This design was run with modified .lib files in place of the original ASAP7 PDK's. Gate delays, capacitances and power were changed (see the excerpt below), so these are not the results of the original ASAP7. The PDK's .lef, .gds and wire RC files are unchanged.

--- src/rtl/sync_mod10.sv ---
// Synchronous mod-MODULUS (decade by default) counter with a terminal-count decode.
// Define SYNC_MOD10_SEG_EN to add a 7-segment output decoded from the count.
module sync_mod10 #(
    parameter int MODULUS = 10,
    parameter int WIDTH   = 4
) (
    input  logic             clk,
    input  logic             reset,
    output logic [WIDTH-1:0] q,
    output logic             tc
`ifdef SYNC_MOD10_SEG_EN
    ,
    output logic [6:0]       seg
`endif
);

    localparam logic [WIDTH-1:0] LAST = WIDTH'(MODULUS - 1);

    logic [WIDTH-1:0] q_nxt;

`ifdef SYNC_MOD10_SEG_EN
    // Active-high {g,f,e,d,c,b,a}; anything outside 0..9 is blanked.
    function automatic logic [6:0] seg_code(input logic [WIDTH-1:0] v);
        logic [6:0] code;
        case (int'(v))
            0:       code = 7'h3F;
            1:       code = 7'h06;
            2:       code = 7'h5B;
            3:       code = 7'h4F;
            4:       code = 7'h66;
            5:       code = 7'h6D;
            6:       code = 7'h7D;
            7:       code = 7'h07;
            8:       code = 7'h7F;
            9:       code = 7'h6F;
            default: code = 7'h00;
        endcase
        return code;
    endfunction
`endif

    // Terminal value and every illegal value both fold back to zero.
    always_comb begin
        q_nxt = q + WIDTH'(1);
        if (q >= LAST) begin
            q_nxt = '0;
        end
    end

    always_ff @(posedge clk or negedge reset) begin
        if (!reset) begin
            q <= '0;
        end else begin
            q <= q_nxt;
        end
    end

    assign tc = (q == LAST);

`ifdef SYNC_MOD10_SEG_EN
    assign seg = seg_code(q);
`endif

endmodule

--- config.mk ---
export PLATFORM = asap7
export DESIGN_NAME = sync_mod10
export DESIGN_NICKNAME = d
export VERILOG_FILES = /design/src/rtl/sync_mod10.sv
export SDC_FILE = /design/constraint.sdc
export NUM_CORES = 1
export LEC_CHECK = 0
export BUFFER_PORTS_ARGS = -buffer_cell BUFx2_ASAP7_75t_R
export CORE_AREA = 1 1 5.1 5.3
export CORNER = WC
export DETAILED_ROUTE_END_ITERATION = 8
export DIE_AREA = 0 0 6.1 6.3
export PLACE_DENSITY = 0.46
export SLEW_MARGIN = 30
export SYNTH_ARGS = -nofsm -noshare
export SYNTH_HDL_FRONTEND = slang
export SYNTH_SLANG_ARGS = --single-unit
export WC_NLDM_LIB_FILES = /design/modified/asap7sc7p5t_AO_RVT_SS_nldm_211120.lib /design/modified/asap7sc7p5t_INVBUF_RVT_SS_nldm_220122.lib /design/modified/asap7sc7p5t_OA_RVT_SS_nldm_211120.lib /design/modified/asap7sc7p5t_SIMPLE_RVT_SS_nldm_211120.lib /design/modified/asap7sc7p5t_SEQ_RVT_SS_nldm_220123.lib
--- constraint.sdc ---
# times in ps, capacitances in fF
create_clock -name clk -period 420 [get_ports clk]
set_input_delay 84 -clock clk [delete_from_list [all_inputs] [get_ports clk]]
set_output_delay 84 -clock clk [all_outputs]
set_load 3 [all_outputs]
--- asap7_excerpts/config.mk ---
# From asap7/config.mk (excerpt)
# A value set with ?= is a default, which the design's own settings replace.
export DONT_USE_CELLS          = *x1p*_ASAP7* *xp*_ASAP7*
export DONT_USE_CELLS          += SDF* ICG*
export IO_PLACER_H             ?= M4
export IO_PLACER_V             ?= M5
export MIN_ROUTING_LAYER       ?= M2
export MIN_CLK_ROUTING_LAYER   ?= M4
export MAX_ROUTING_LAYER       ?= M7
--- asap7_excerpts/tech.lef ---
# From asap7/lef/asap7_tech_1x_201209.lef (excerpt)
LAYER M1
  TYPE ROUTING ;
  DIRECTION VERTICAL ;
  PITCH 0.036 ;
  WIDTH 0.018 ;
END M1
LAYER M2
  TYPE ROUTING ;
  DIRECTION HORIZONTAL ;
  WIDTH 0.018 ;
  PITCH 0.045 0.036 ;
END M2
LAYER M3
  TYPE ROUTING ;
  DIRECTION VERTICAL ;
  PITCH 0.036 ;
  WIDTH 0.018 ;
END M3
LAYER M4
  TYPE ROUTING ;
  DIRECTION HORIZONTAL ;
  PITCH 0.048 ;
  WIDTH 0.024 ;
END M4
LAYER M5
  TYPE ROUTING ;
  DIRECTION VERTICAL ;
  PITCH 0.048 ;
  WIDTH 0.024 ;
END M5
LAYER M6
  TYPE ROUTING ;
  DIRECTION HORIZONTAL ;
  PITCH 0.064 ;
  WIDTH 0.032 ;
END M6
LAYER M7
  TYPE ROUTING ;
  DIRECTION VERTICAL ;
  PITCH 0.064 ;
  WIDTH 0.032 ;
  TYPE ROUTING ;
  DIRECTION VERTICAL ;
END M7
# From asap7/lef/asap7sc7p5t_28_R_1x_220121a.lef (excerpt)
SITE asap7sc7p5t
  CLASS CORE ;
  SIZE 0.054 BY 0.270 ;
END asap7sc7p5t
--- asap7_excerpts/setRC.tcl ---
# From asap7/setRC.tcl (excerpt)
# kohm/um and fF/um, for estimates until the routed wires are extracted.
set_layer_rc -layer M2 -resistance 4.62311E-02 -capacitance 1.84542E-01
set_layer_rc -layer M3 -resistance 3.63251E-02 -capacitance 1.53955E-01
set_layer_rc -layer M4 -resistance 2.03083E-02 -capacitance 1.89434E-01
set_layer_rc -layer M5 -resistance 1.93005E-02 -capacitance 1.71593E-01
set_layer_rc -layer M6 -resistance 1.18619E-02 -capacitance 1.76146E-01
set_layer_rc -layer M7 -resistance 1.25311E-02 -capacitance 1.47030E-01
set_wire_rc -signal -resistance 3.23151E-02 -capacitance 1.73323E-01
set_wire_rc -clock -resistance 5.13971E-02 -capacitance 1.44549E-01
--- asap7_excerpts/modified/cells.lib ---
/* modified .lib: these are not the original PDK's values */
/* Excerpt of the modified library that the flow read. It holds, for a selection of cell families,
   the type with the most total area after synthesis of run 1. Some cells of the worst setup path
   after layout of run 1 are included. Some of that path's arcs have their delay table, with only
   the index points near the path's slews and loads. Further tables are examples, with their first
   few index points only. Units and nominal conditions, the same in each file, are given once.
   Everything else is left out. */
/* /design/modified/asap7sc7p5t_AO_RVT_SS_nldm_211120.lib (modified) */
library (asap7sc7p5t_AO_RVT_SS_nldm_211120) {
  delay_model : table_lookup;
  capacitive_load_unit (1,ff);
  leakage_power_unit : "1pW";
  time_unit : "1ps";
  voltage_unit : "1V";
  nom_voltage : 0.63;
  lu_table_template (delay_template_7x7_x1) {
    variable_1 : input_net_transition;
    variable_2 : total_output_net_capacitance;
  }
  cell (AO32x1_ASAP7_75t_R) {
    area : 0.11664;
    leakage_power () {
      value : 1458.42;
    }
    pin (Y) {
      direction : output;
      function : "(A1 * A2 * A3) + (B1 * B2)";
      timing () {
        related_pin : "A1";
        timing_sense : positive_unate;
        timing_type : combinational;
        cell_rise (delay_template_7x7_x1) {
          index_1 ("5, 10, 20");
          index_2 ("0.72, 1.44, 2.88");
          values ( \
            "44.4213, 52.4947, 66.6067", \
            "46.29, 54.3842, 68.4481", \
            "50.4916, 58.5694, 72.6544" \
          );
        }
      }
    }
    pin (A1) {
      direction : input;
      capacitance : 0.621081;
    }
    pin (A2) {
      direction : input;
      capacitance : 0.509196;
    }
    pin (A3) {
      direction : input;
      capacitance : 0.573435;
    }
    pin (B1) {
      direction : input;
      capacitance : 0.552471;
    }
    pin (B2) {
      direction : input;
      capacitance : 0.496215;
    }
  }
}
/* /design/modified/asap7sc7p5t_INVBUF_RVT_SS_nldm_220122.lib (modified) */
library (asap7sc7p5t_INVBUF_RVT_SS_nldm_211120) {
  lu_table_template (delay_template_7x7_x1) {
    variable_1 : input_net_transition;
    variable_2 : total_output_net_capacitance;
  }
  power_lut_template (power_template_7x7_x1) {
    variable_1 : input_transition_time;
    variable_2 : total_output_net_capacitance;
  }
  cell (BUFx3_ASAP7_75t_R) {
    area : 0.08748;
    pin (Y) {
      direction : output;
      function : "A";
      timing () {
        related_pin : "A";
        timing_sense : positive_unate;
        timing_type : combinational;
        cell_fall (delay_template_7x7_x1) {
          index_1 ("10, 20, 40");
          index_2 ("1.44, 2.88, 5.76, 11.52");
          values ( \
            "43.0842, 48.6042, 57.7978, 74.0855", \
            "49.0408, 54.5664, 63.7826, 80.0837", \
            "60.3739, 65.8574, 75.1083, 91.4027" \
          );
        }
      }
    }
    pin (A) {
      direction : input;
      capacitance : 0.799282;
    }
  }
  cell (INVx1_ASAP7_75t_R) {
    area : 0.04374;
    leakage_power () {
      value : 763.731;
    }
    pin (Y) {
      direction : output;
      function : "!A";
      timing () {
        related_pin : "A";
        timing_sense : negative_unate;
        timing_type : combinational;
        cell_fall (delay_template_7x7_x1) {
          index_1 ("20, 40");
          index_2 ("0.72, 1.44");
          values ( \
            "17.3177, 22.4422", \
            "23.3518, 30.5936" \
          );
        }
      }
      internal_power () {
        related_pin : "A";
        rise_power (power_template_7x7_x1) {
          index_1 ("5, 10, 20");
          index_2 ("0.72, 1.44");
          values ( \
            "0.0997135, 0.101253", \
            "0.0968631, 0.0990572", \
            "0.093597, 0.0951139" \
          );
        }
      }
    }
    pin (A) {
      direction : input;
      capacitance : 0.798697;
    }
  }
}
/* /design/modified/asap7sc7p5t_SIMPLE_RVT_SS_nldm_211120.lib (modified) */
library (asap7sc7p5t_SIMPLE_RVT_SS_nldm_211120) {
  lu_table_template (delay_template_7x7_x1) {
    variable_1 : input_net_transition;
    variable_2 : total_output_net_capacitance;
  }
  power_lut_template (power_template_7x7_x1) {
    variable_1 : input_transition_time;
    variable_2 : total_output_net_capacitance;
  }
  cell (AND2x2_ASAP7_75t_R) {
    area : 0.08748;
    leakage_power () {
      value : 2303.63;
    }
    pin (Y) {
      direction : output;
      function : "(A * B)";
      timing () {
        related_pin : "A";
        timing_sense : positive_unate;
        timing_type : combinational;
        cell_rise (delay_template_7x7_x1) {
          index_1 ("5, 10");
          index_2 ("1.44, 2.88");
          values ( \
            "28.6149, 34.3525", \
            "30.0569, 35.7917" \
          );
        }
      }
      internal_power () {
        related_pin : "B";
        rise_power (power_template_7x7_x1) {
          index_1 ("5, 10");
          index_2 ("1.44, 2.88, 5.76");
          values ( \
            "0.179114, 0.186918, 0.19385", \
            "0.176923, 0.184211, 0.191332" \
          );
        }
      }
    }
    pin (A) {
      direction : input;
      capacitance : 0.639919;
    }
    pin (B) {
      direction : input;
      capacitance : 0.701255;
    }
  }
  cell (NAND2x2_ASAP7_75t_R) {
    area : 0.1458;
    leakage_power () {
      value : 1693.03;
    }
    pin (Y) {
      direction : output;
      function : "(!A) + (!B)";
      timing () {
        related_pin : "A";
        timing_sense : negative_unate;
        timing_type : combinational;
        cell_rise (delay_template_7x7_x1) {
          index_1 ("40, 80");
          index_2 ("1.44, 2.88, 5.76");
          values ( \
            "44.4027, 53.5085, 69.3599", \
            "59.6571, 72.1946, 92.6148" \
          );
        }
      }
    }
    pin (A) {
      direction : input;
      capacitance : 2.32859;
    }
    pin (B) {
      direction : input;
      capacitance : 2.48423;
    }
  }
  cell (NOR2x1_ASAP7_75t_R) {
    area : 0.08748;
    leakage_power () {
      value : 933.246;
    }
    pin (Y) {
      direction : output;
      function : "(!A * !B)";
      timing () {
        related_pin : "A";
        timing_sense : negative_unate;
        timing_type : combinational;
        cell_rise (delay_template_7x7_x1) {
          index_1 ("5, 10, 20");
          index_2 ("0.72, 1.44");
          values ( \
            "22.8693, 30.4955", \
            "25.546, 33.2287", \
            "30.1796, 37.9198" \
          );
        }
      }
    }
    pin (A) {
      direction : input;
      capacitance : 1.04363;
    }
    pin (B) {
      direction : input;
      capacitance : 1.06078;
    }
  }
  cell (OR3x1_ASAP7_75t_R) {
    area : 0.08748;
    leakage_power () {
      value : 1610.33;
    }
    pin (Y) {
      direction : output;
      function : "(A) + (B) + (C)";
      timing () {
        related_pin : "A";
        timing_sense : positive_unate;
        timing_type : combinational;
        cell_rise (delay_template_7x7_x1) {
          index_1 ("40, 80, 160");
          index_2 ("0.72, 1.44");
          values ( \
            "39.1169, 45.5538", \
            "48.6128, 55.1682", \
            "61.2548, 68.0266" \
          );
        }
      }
    }
    pin (A) {
      direction : input;
      capacitance : 0.752375;
    }
    pin (B) {
      direction : input;
      capacitance : 0.699937;
    }
    pin (C) {
      direction : input;
      capacitance : 0.700651;
    }
  }
  cell (TIEHIx1_ASAP7_75t_R) {
    area : 0.04374;
    leakage_power () {
      value : 1.25266;
    }
    pin (H) {
      direction : output;
      function : "1";
    }
  }
  cell (XNOR2x2_ASAP7_75t_R) {
    area : 0.16038;
    leakage_power () {
      value : 4559.14;
    }
    pin (Y) {
      direction : output;
      function : "(A * B) + (!A * !B)";
      timing () {
        related_pin : "A";
        timing_sense : positive_unate;
        timing_type : combinational;
        when : "B";
        cell_rise (delay_template_7x7_x1) {
          index_1 ("5, 10");
          index_2 ("1.44, 2.88, 5.76");
          values ( \
            "46.083, 54.5877, 69.2822", \
            "47.9955, 56.5032, 71.1991" \
          );
        }
      }
    }
    pin (A) {
      direction : input;
      capacitance : 0.99241;
    }
    pin (B) {
      direction : input;
      capacitance : 0.94467;
    }
  }
}
/* /design/modified/asap7sc7p5t_SEQ_RVT_SS_nldm_220123.lib (modified) */
library (asap7sc7p5t_SEQ_RVT_SS_nldm_220123) {
  lu_table_template (delay_template_7x7) {
    variable_1 : input_net_transition;
    variable_2 : total_output_net_capacitance;
  }
  power_lut_template (passive_power_template_7x1) {
    variable_1 : input_transition_time;
  }
  cell (DFFASRHQNx1_ASAP7_75t_R) {
    area : 0.37908;
    leakage_power () {
      value : 4284.7;
    }
    pin (QN) {
      direction : output;
      function : "IQN";
      timing () {
        related_pin : "CLK";
        timing_sense : non_unate;
        timing_type : rising_edge;
        cell_fall (delay_template_7x7) {
          index_1 ("20, 40");
          index_2 ("2.88, 5.76");
          values ( \
            "114.905, 136.477", \
            "122.164, 143.722" \
          );
        }
      }
    }
    pin (CLK) {
      direction : input;
      capacitance : 0.581536;
      internal_power () {
        when : "(!D * !RESETN * !SETN * !QN)";
        rise_power (passive_power_template_7x1) {
          index_1 ("5, 10, 20");
          values ( \
            "0.278071, 0.276012, 0.27275" \
          );
        }
      }
    }
    pin (D) {
      direction : input;
      capacitance : 0.707267;
    }
    pin (RESETN) {
      direction : input;
      capacitance : 0.943394;
    }
    pin (SETN) {
      direction : input;
      capacitance : 1.37539;
    }
    ff (IQN,IQNN) {
      clear : "!SETN";
      clocked_on : "CLK";
      next_state : "!D";
      preset : "!RESETN";
    }
  }
}
The following results are with the modified .lib, not the original.
== Yosys cells after proc, flatten, opt, wreduce, memory -nomap -nowiden ==
Cells that the tools add are included.

* Bits of input ports: 2
* Memories: 0
* Bits in registers: 4
* Logic and storage cells: 5
* Bits in read-only memories: 0
* Output and inout bits: 5
* Bits in writable memories: 0
* Bits in latches: 0

* Add/subtract/negate cells: 1
* $mul: 0
* Shift-type cells: 0
* Reductions and logical operators: 0
* Eq/ne operators: 1
* Muxes and demuxes: 1
* Div/mod/pow operators: 0
* Bitwise operators: 0
* Order comparisons: 1

{| class="wikitable"
|+ Operators by type and width
! operator !! count
|-
| adder 4 x 1 -> 4 bit, second input constant || 1
|-
| equality test 4 bit, second input constant || 1
|-
| greater-or-equal comparator 4 bit, second input constant || 1
|-
| 2-to-1 mux 4 bit || 1
|}

== Longest topological paths before layout ==
Gate-level depths: netlist of run 1.

* Word-level depth: 2
* Mapped depth: 3
* Gate-level depth less buffers: 3

== Worst setup path before layout of run 1 ==
Ideal clock, no wire load.

* Path type: register to output
* Start point: register q[1]
* End point: output port tc
* Data required time: 336.0 ps
* Stages on the path, launching flop included: 4
* Path buffers: 0
* Data arrival time: 284.6 ps
* Path slack: 51.4 ps
* Path through: DFFASRHQNx1 NAND2x2 OR3x1 INVx1

* Cells in the longest elaborated chain, start to end: 1

{| class="wikitable"
|+ Ends and longest elaborated chain
! item !! RTL line !! RTL
|-
| start, declared || 9 || <nowiki>output logic [WIDTH-1:0] q,</nowiki>
|-
| start signal, assigned || 54 || <nowiki>q <= q_nxt;</nowiki>
|-
| equality test 4 bit || 58 || <nowiki>assign tc = (q == LAST);</nowiki>
|-
| end, declared || 10 || <nowiki>output logic tc</nowiki>
|}

Every way passes these cells.

== Final worst setup path of run 1 ==
Ends and elaborated chain as after synthesis.

== The excerpt's cells in the synthesized netlist of run 1 ==
{| class="wikitable"
|+ Cells by type
! cell !! count !! area (um2)
|-
| DFFASRHQNx1 || 4 || 1.516
|-
| INVx1 || 5 || 0.219
|-
| AND2x2 || 2 || 0.175
|-
| NOR2x1 || 2 || 0.175
|-
| XNOR2x2 || 1 || 0.160
|-
| NAND2x2 || 1 || 0.146
|-
| AO32x1 || 1 || 0.117
|-
| OR3x1 || 1 || 0.087
|-
| TIEHIx1 || 1 || 0.044
|-
| other types (2) || 2 || 0.277
|-
| all cells || 20 || 2.916
|}

== Cell delays on the worst setup path of the routed design of run 1 ==
Extracted parasitics: loads include the wires, and delays are computed at the effective capacitance, not at the whole load.

* Path type: register to output
* Clock arrival at the launching flip-flop: 92.1 ps

{| class="wikitable"
|+ Arc by arc
! cell !! timing arc !! edge in and out !! input wire delay (ps) !! input transition (ps) !! fanout !! output load (fF) !! cell delay (ps)
|-
| DFFASRHQNx1 || CLK->QN || rise->fall || 0.0 || 26.7 || 3 || 3.97 || 125.3
|-
| NAND2x2 || A->Y || fall->rise || 0.5 || 76.4 || 2 || 1.74 || 60.8
|-
| OR3x1 || A->Y || rise->rise || 0.2 || 63.6 || 1 || 0.91 || 46.4
|-
| INVx1 || A->Y || rise->fall || 0.1 || 25.3 || 1 || 0.85 || 19.9
|-
| BUFx3 || A->Y || fall->fall || 0.0 || 19.7 || 1 || 3.12 || 55.1
|}

* Data arrival time: 400.7 ps
* Data required time: 336.0 ps
* Path slack: -64.7 ps

The following results are with the modified .lib, not the original.
==> flow_summary.ini, run 1 <==
[critical_path]
start_kind = register
critPathKind = register to output port
worstSetupEndpointType = output port
crit_family = flip-flops
worstPathRequired_ps = 336
critPathMaxFanout = 3
cp.arrival_ps = 401
worst_r2r_endpoint = q[3]
ff2ff_setup_slack_ps = -6
max_stage_delay_ps = 125
r2r-start = q[1]
critPathSlowestCell = DFFASRHQNx1
path_cells = NAND2x2, OR3x1, INVx1, BUFx3
critPathBufInv = 2
rr_worst_depth = 5
crit_start = q[1]

[detailed_routing]
drc = 0
wl_per_cell_um = 0.7887
wl_m2_um = 17
drt-total-wl_um = 56
drtIter0Drc = 0
wl_m3_um = 29
wl_m4_um = 5
final_antenna_net_count = 0
vias_per_cell = 3.507
dr_total_vias = 249
drtPass1Iterations = 1

[yosys]
synth_area_leaders = DFFASRHQNx1 52%, INVx1 7.5%, AND2x2 6.0%
synth_seq_cells = 4
synth.avg_cell_area_um2 = 0.1458
synth_top_area_cell = DFFASRHQNx1
synth.yosys.seq_area_share = 0.5200
synth_top_cell_area_share = 0.5200
synthCells = 20
syn_area_um2 = 2.916
ys_types = 11
yosysWarningCount = 1

[final_layout]
top_register = q
fillers = 97
final_cells = 71
largest_reg_flops = 4
nNetsFinal = 45
seqCellArea_um2 = 1.516
multiInputGateArea_um2 = 1.137
final_common_cell = BUFx2
final_util = 0.3289
mostFrequentLayoutCells = 13 x BUFx2, 4 x BUFx3, 4 x DFFASRHQNx1, 4 x TIEHIx1, 3 x INVx1
layout-drive-gt1-share = 0.6098
syn_to_final_growth_pct = 85.00
n_antenna_cell = 0
top_regs = q: 4 flops

[job]
cap_violations = 0

[cts]
clock-sinks = 4
cts-root-buf = BUFx2
clk_path_buf_depth = 2
clk_pin_slew_worst_paths_ps = 27
clk_latency_ps = 92
tritoncts = built
htreeDepth = 1
cts_buffers = 3

[sta]
hold_viol_final = 0
fin_ws_ps = -64.71
rsz0062_at_grt = yes
slew_viol_final = 0
skew_ps = 5.021
holdWs_ps = 38.07
post-route-period-util = 1.154
period_needed_ps = 484.7
finalSetupViolCount = 4
worst_pin_slew_ps = 84.45
slew_headroom = 0.7361
max_freq_mhz = 2063

[placement]
dp_cells = 62
gp_congestion = 0.4573
io_buffers = 6
hpwl_um = 44.60

[pwr]
p_total_uw = 18.56
leakage_nw = 81.86
powerDensity_mw_per_mm2 = 3441
vdd.ir_drop.worst_mv = 0.4716

[global_routing]
grt_start_max_net_pins = 5
grt_pass1_wl_um = 103
grt_pass1_vias = 250
overflow = 0
grt_usage = 0.02214

[floorplanning]
rows = 15
die_h_um = 6.300
ios = 7
core_um2 = 16.40
fp.dieW_um = 6.100
start_util = 0.1778
fp.dieArea_um2 = 38.43

[hold_path]
min_path_type = input pin to async pin

[outcome]
violations = setup timing
status = finished with violations
==> metal layers <==
layer	track usage	up-vias	part of all wire
M2	0.03807	127	0.30
M6	0	0	0
M3	0.03824	15	0.52
M7	0	-	0
M5	0.02067	0	0.071
M4	0.01376	10	0.089
M1	-	97	-
==> how the worst max path moves through the flow <==
stage | end | cells past startpoint
after detailed placement | tc | 4
after global routing | tc | 4
after global placement | tc | 4
after floorplan | tc | 3
after CTS | tc | 4
final | tc | 4
==> report_power, final <==
| part | switching (mW) | internal [mW] | total, mW |
|---|---|---|---|
| combinational | 0.000504 | 0.000184 | 0.000756 |
| clock | 0.00409 | 0.00538 | 0.00947 |
| sequential | 0 | 0.00832 | 0.00833 |
==> cell usage after synthesis <==
| cell type | number |
|---|---|
| XNOR2x2 | 1 |
| OR3x1 | 1 |
| XOR2x2 | 1 |
| DFFASRHQNx1 | 4 |
| AND2x2 | 2 |
| NOR2x1 | 2 |
| AO32x1 | 1 |
| NAND2x2 | 1 |
| AOI21x1 | 1 |
| INVx1 | 5 |
| TIEHIx1 | 1 |
==> cell families after synthesis <==
family	after synthesis	synth area share
AO/OA/AOI/OAI	2	0.08000
XOR/XNOR	2	0.1100
buffers and inverters	5	0.07500
flip-flops	4	0.5200
other	1	0.01500
AND/OR/NAND/NOR	6	0.2000
==> per-stage QoR <==
stage | setup TNS (ps) | instance area (um2) | worst slack (ps)
2_1_floorplan | 0 | 3.047 | 51.38
3_3_place_gp | 0 | 4.578 | 28.44
3_5_place_dp | 0 | 4.578 | 22.81
4_1_cts | -155.2 | 5.365 | -67.00
5_1_grt | -210.9 | 5.395 | -79.57
6_report | -152.1 | 5.395 | -64.71
==> area by class of cell <==
class                   instances  share of cell area
well taps                      30              0.1622
repair buffers                 15              0.2270
clock buffers                   3             0.04054
inverters                       5             0.04595
flip-flops and latches          4              0.2811
multi-input cells              10              0.2108
tie cells                       4             0.03243
==> timing repair <==
item | 4_1_cts | 5_1_grt
resized for setup | 5 | 2
pin swaps | 2 | 0
gates cloned | 0 | 0
hold buffers | 1 | 0
setup buffers | 5 | 0
setup endpoints to repair | 5 | 6
endpoints found under the hold margin | 4 | 0
==> worst reg2reg max path, stage by stage (launching register included) <==
cell         delay (ps)
DFFASRHQNx1         125
NAND2x2              61
BUFx2                66
BUFx2                56
NOR2x1               33
AO32x1               74
(Power assumes the default switching activity.)
==> run 2: changes to the inputs <==
- BUFFER_PORTS_ARGS: -buffer_cell BUFx2_ASAP7_75t_R -> default
- DONT_BUFFER_PORTS: default -> 1
- PLACE_DENSITY: 0.46 -> 0.42
The following results are with the modified .lib, not the original.
==> flow_summary.ini, run 2 (same netlist as run 1, synthesis figures left out) <==
[outcome]
status = finished with violations
violations = setup timing

[floorplanning]
fp.dieArea_um2 = 38.43
fp.dieW_um = 6.100
rows = 15
core_um2 = 16.40
ios = 7
start_util = 0.1778
die_h_um = 6.300

[cts]
clk_pin_slew_worst_paths_ps = 26
clock-sinks = 4
cts-root-buf = BUFx2
htreeDepth = 1
cts_buffers = 3
clk_latency_ps = 92
tritoncts = built
clk_path_buf_depth = 2

[critical_path]
crit_family = buffers and inverters
critical_path_depth = 2
ff2ff_setup_slack_ps = 23
rr_worst_depth = 4
critPathMaxFanout = 3
start_kind = register
path_cells = BUFx2, INVx1
critPathKind = register to output port
cp.arrival_ps = 351
critPathBufInv = 2
critPathSlowestCell = DFFASRHQNx1
worst_r2r_endpoint = q[2]
worstPathRequired_ps = 336
max_stage_delay_ps = 121
r2r-start = q[1]
worstSetupEndpointType = output port

[final_layout]
top_regs = q: 4 flops
top_register = q
nNetsFinal = 35
layout-drive-gt1-share = 0.4839
finalInstanceArea_um2 = 4.534
mostFrequentLayoutCells = 8 x BUFx2, 4 x DFFASRHQNx1, 4 x TIEHIx1, 3 x INVx1
largest_reg_flops = 4
final_common_cell = BUFx2
syn_to_final_growth_pct = 55.50
n_antenna_cell = 0

[detailed_routing]
drtPass1Iterations = 2
drt-total-wl_um = 46
wl_per_cell_um = 0.7541
drtIter0Drc = 8
drc = 0
vias_per_cell = 3.131
dr_total_vias = 191
final_antenna_net_count = 0

[pwr]
vdd.ir_drop.worst_mv = 0.7013
leakage_nw = 52.29
powerDensity_mw_per_mm2 = 4077

[sta]
slew_headroom = 0.6484
period_needed_ps = 435.0
skew_ps = 4.781
post-route-period-util = 1.036
finalSetupViolCount = 2
slew_viol_final = 0
max_freq_mhz = 2299
holdWs_ps = 37.97
fin_ws_ps = -15.04
rsz0062_at_grt = yes
hold_viol_final = 0
worst_pin_slew_ps = 112.5

[hold_path]
min_path_type = input pin to async pin

[placement]
gp_congestion = 0.4573
io_buffers = 0
placed_area_um2 = 3.922
dp_slack_ps = 40.23
hpwl_um = 38.50

[global_routing]
grt_usage = 0.01770
overflow = 0
grt_start_max_net_pins = 7
grt_pass1_wl_um = 72
grt_pass1_vias = 200

[job]
cap_violations = 0
## run 2: cell types whose count changed in the layout (fill, tap and decap cells not counted)
cell	change
BUFx3	-4
BUFx2	-5
BUFx6f	-1
## run 2: how the worst max path moves through the flow
stage	start	end	slack [ps]
final	q[1]	q[1]	-15
after global routing	q[1]	tc	-25
after CTS	q[1]	tc	-17
after detailed placement	q[1]	tc	40
after global placement	q[1]	tc	44
after floorplan	q[1]	tc	51
## run 2: layout make-up
type / instances / area (um2)
clock buffer: 3 / 0.2187
fill: 97 / 11.87
inverter: 5 / 0.2479
multi-input combinational: 10 / 1.137
sequential: 4 / 1.516
tap: 30 / 0.8748
tie: 4 / 0.1750
timing repair buffer: 5 / 0.3645
## run 2: per-stage QoR
stage               power (mW)  setup TNS, ps  utilization  std cells
CTS                    0.01872         -33.77       0.2764         61
finish                 0.01849         -29.61       0.2764         61
detailed placement    0.008817              0       0.2391         53
global route           0.01919         -57.81       0.2764         61
floorplan             0.008817              0            -         23
global placement      0.008817              0       0.2391         53
## run 2: worst register-to-register path: cells and delay by family, from the launching register on
| family | cells | stage delay [ps] |
|---|---|---|
| xor+xnor | 1 | 75 |
| buf+inv | 1 | 87 |
| flops | 1 | 121 |
| simple gates | 2 | 83 |
## run 2: repair_timing
| action | CTS | global route |
|---|---|---|
| hold buffers | 2 | 0 |
| setup buffers | 3 | 0 |
| endpoints found under the hold margin | 4 | 0 |
| endpoints found under the setup margin | 1 | 3 |
| pin swaps | 2 | 1 |
| resized for setup | 2 | 0 |
## run 2: where the power goes
part           switching (mW)  leakage [nW]  total [mW]  internal, mW
Clock                 0.00405          3.17     0.00944       0.00538
Combinational        0.000493          38.7    0.000716      0.000184
Sequential                  0          10.4     0.00833       0.00832
Total                 0.00455          52.3      0.0185        0.0139
## run 2: metal layers
layer,global-route usage,wire length [um],vias to the layer above
M6,0,0,0
M4,0.01720,7,4
M3,0.02441,18,10
M1,-,-,77
M2,0.03074,17,100
M5,0.01850,3,0
M7,0,0,-
==> run 3: changes to the inputs <==
- clock period: 420 -> 463 ps (I/O delays scaled with it)
The following results are with the modified .lib, not the original.
==> flow_summary.ini, run 3 (same netlist as run 1, synthesis figures left out) <==
[critical_path]
r2r-start = q[1]
start_kind = register
cp.arrival_ps = 354
critPathKind = register to output port
critical_path_depth = 3
worst_r2r_endpoint = q[2]
worstSetupEndpoint = tc
worstSetupEndpointType = output port
rr_worst_depth = 4
crit_start = q[1]
crit_family = flip-flops
critPathMaxFanout = 2
path_cells = NAND2x2, OR3x1, INVx1
ff2ff_setup_slack_ps = 67
critPathSlowestCell = DFFASRHQNx1
worstPathRequired_ps = 370
critPathBufInv = 1
max_stage_delay_ps = 114

[global_routing]
overflow = 0
grt_start_max_net_pins = 7
grt_pass1_wl_um = 71
grt_usage = 0.01751
grt_pass1_vias = 197

[pwr]
powerDensity_mw_per_mm2 = 3723
leakage_nw = 50.76
vdd.ir_drop.worst_mv = 0.6363

[hold_path]
min_path_type = input pin to async pin

[floorplanning]
rows = 15
fp.dieW_um = 6.100
core_um2 = 16.40
fp.dieArea_um2 = 38.43
start_util = 0.1778
die_h_um = 6.300
ios = 7

[final_layout]
nNetsFinal = 35
largest_reg_flops = 4
final_common_cell = BUFx2
n_antenna_cell = 0
syn_to_final_growth_pct = 54.50
mostFrequentLayoutCells = 8 x BUFx2, 5 x INVx1, 4 x DFFASRHQNx1, 4 x TIEHIx1
top_register = q
layout-drive-gt1-share = 0.4194
final_util = 0.2747
top_regs = q: 4 flops
fillers = 96

[job]
cap_violations = 0

[sta]
skew_ps = 4.781
slew_headroom = 0.6483
rsz0062_at_grt = no
fin_tns_setup_ps = 0
hold_viol_final = 0
post-route-period-util = 0.9654
worst_pin_slew_ps = 112.5
period_needed_ps = 447.0
finalSetupViolCount = 0
slew_viol_final = 0
max_freq_mhz = 2237

[outcome]
status = complete, no violations

[cts]
clk_latency_ps = 92
tritoncts = built
cts_buffers = 3
cts_resized = 0
clk_pin_slew_worst_paths_ps = 26
cts-root-buf = BUFx2
clock-sinks = 4
htreeDepth = 1
clk_path_buf_depth = 2

[placement]
io_buffers = 0
hpwl_um = 38.50
gp_congestion = 0.4573

[detailed_routing]
drtPass1Iterations = 2
dr_total_vias = 193
drc = 0
vias_per_cell = 3.164
drt-total-wl_um = 46
wl_per_cell_um = 0.7541
final_antenna_net_count = 0
drtIter0Drc = 10
[run 3: cell types whose count changed in the layout (fill, tap and decap cells not counted)]
cell,delta
INVx2,-2
INVx1,+2
[run 3: through the flow]
stage	cell area, um2	setup slack [ps]	hold slack, ps	cells	power [mW]
2_1_floorplan	3.047	85.78	62.94	23	0.008002
3_3_place_gp	3.922	78.04	63.07	53	0.008002
3_5_place_dp	3.922	74.63	63.05	53	0.008002
4_1_cts	4.432	12.58	3.046	60	0.01687
5_1_grt	4.505	3.280	43.50	61	0.01741
6_report	4.505	16.01	46.57	61	0.01677
[run 3: final cells by class]
cell class | instances | area, um2 | share of cell area
Tie cell | 4 | 0.1750 | 0.03883
Inverter | 5 | 0.2187 | 0.04854
Timing Repair Buffer | 5 | 0.3645 | 0.08091
Sequential cell | 4 | 1.516 | 0.3366
Multi-Input combinational cell | 10 | 1.137 | 0.2524
Tap cell | 30 | 0.8748 | 0.1942
Clock buffer | 3 | 0.2187 | 0.04854
[run 3: worst min-delay path by stage]
stage,startpoint,end,cells past startpoint
finish,reset,q[1],2
global route,reset,q[2],2
CTS,reset,q[1],1
detailed placement,reset,q[1],0
global placement,reset,q[1],0
floorplan,reset,q[0],0
[run 3: routing by layer]
metal | global-route usage | wire [um] | up-vias
M2 | 0.02971 | 17 | 102
M3 | 0.02441 | 17 | 10
M1 | - | - | 77
M4 | 0.01720 | 7 | 4
M7 | 0 | 0 | -
M6 | 0 | 0 | 0
M5 | 0.01850 | 3 | 0
[run 3: timing repair]
item                                    CTS  global route
endpoints found under the setup margin    1             0
setup buffers                             3             0
hold endpoints to repair                  4             2
hold buffers                              1             1
[run 3: where the power goes]
group | internal, mW | switching [mW]
Combinational | 0.000167 | 0.000447
Clock | 0.00488 | 0.00368
Sequential | 0.00755 | 0
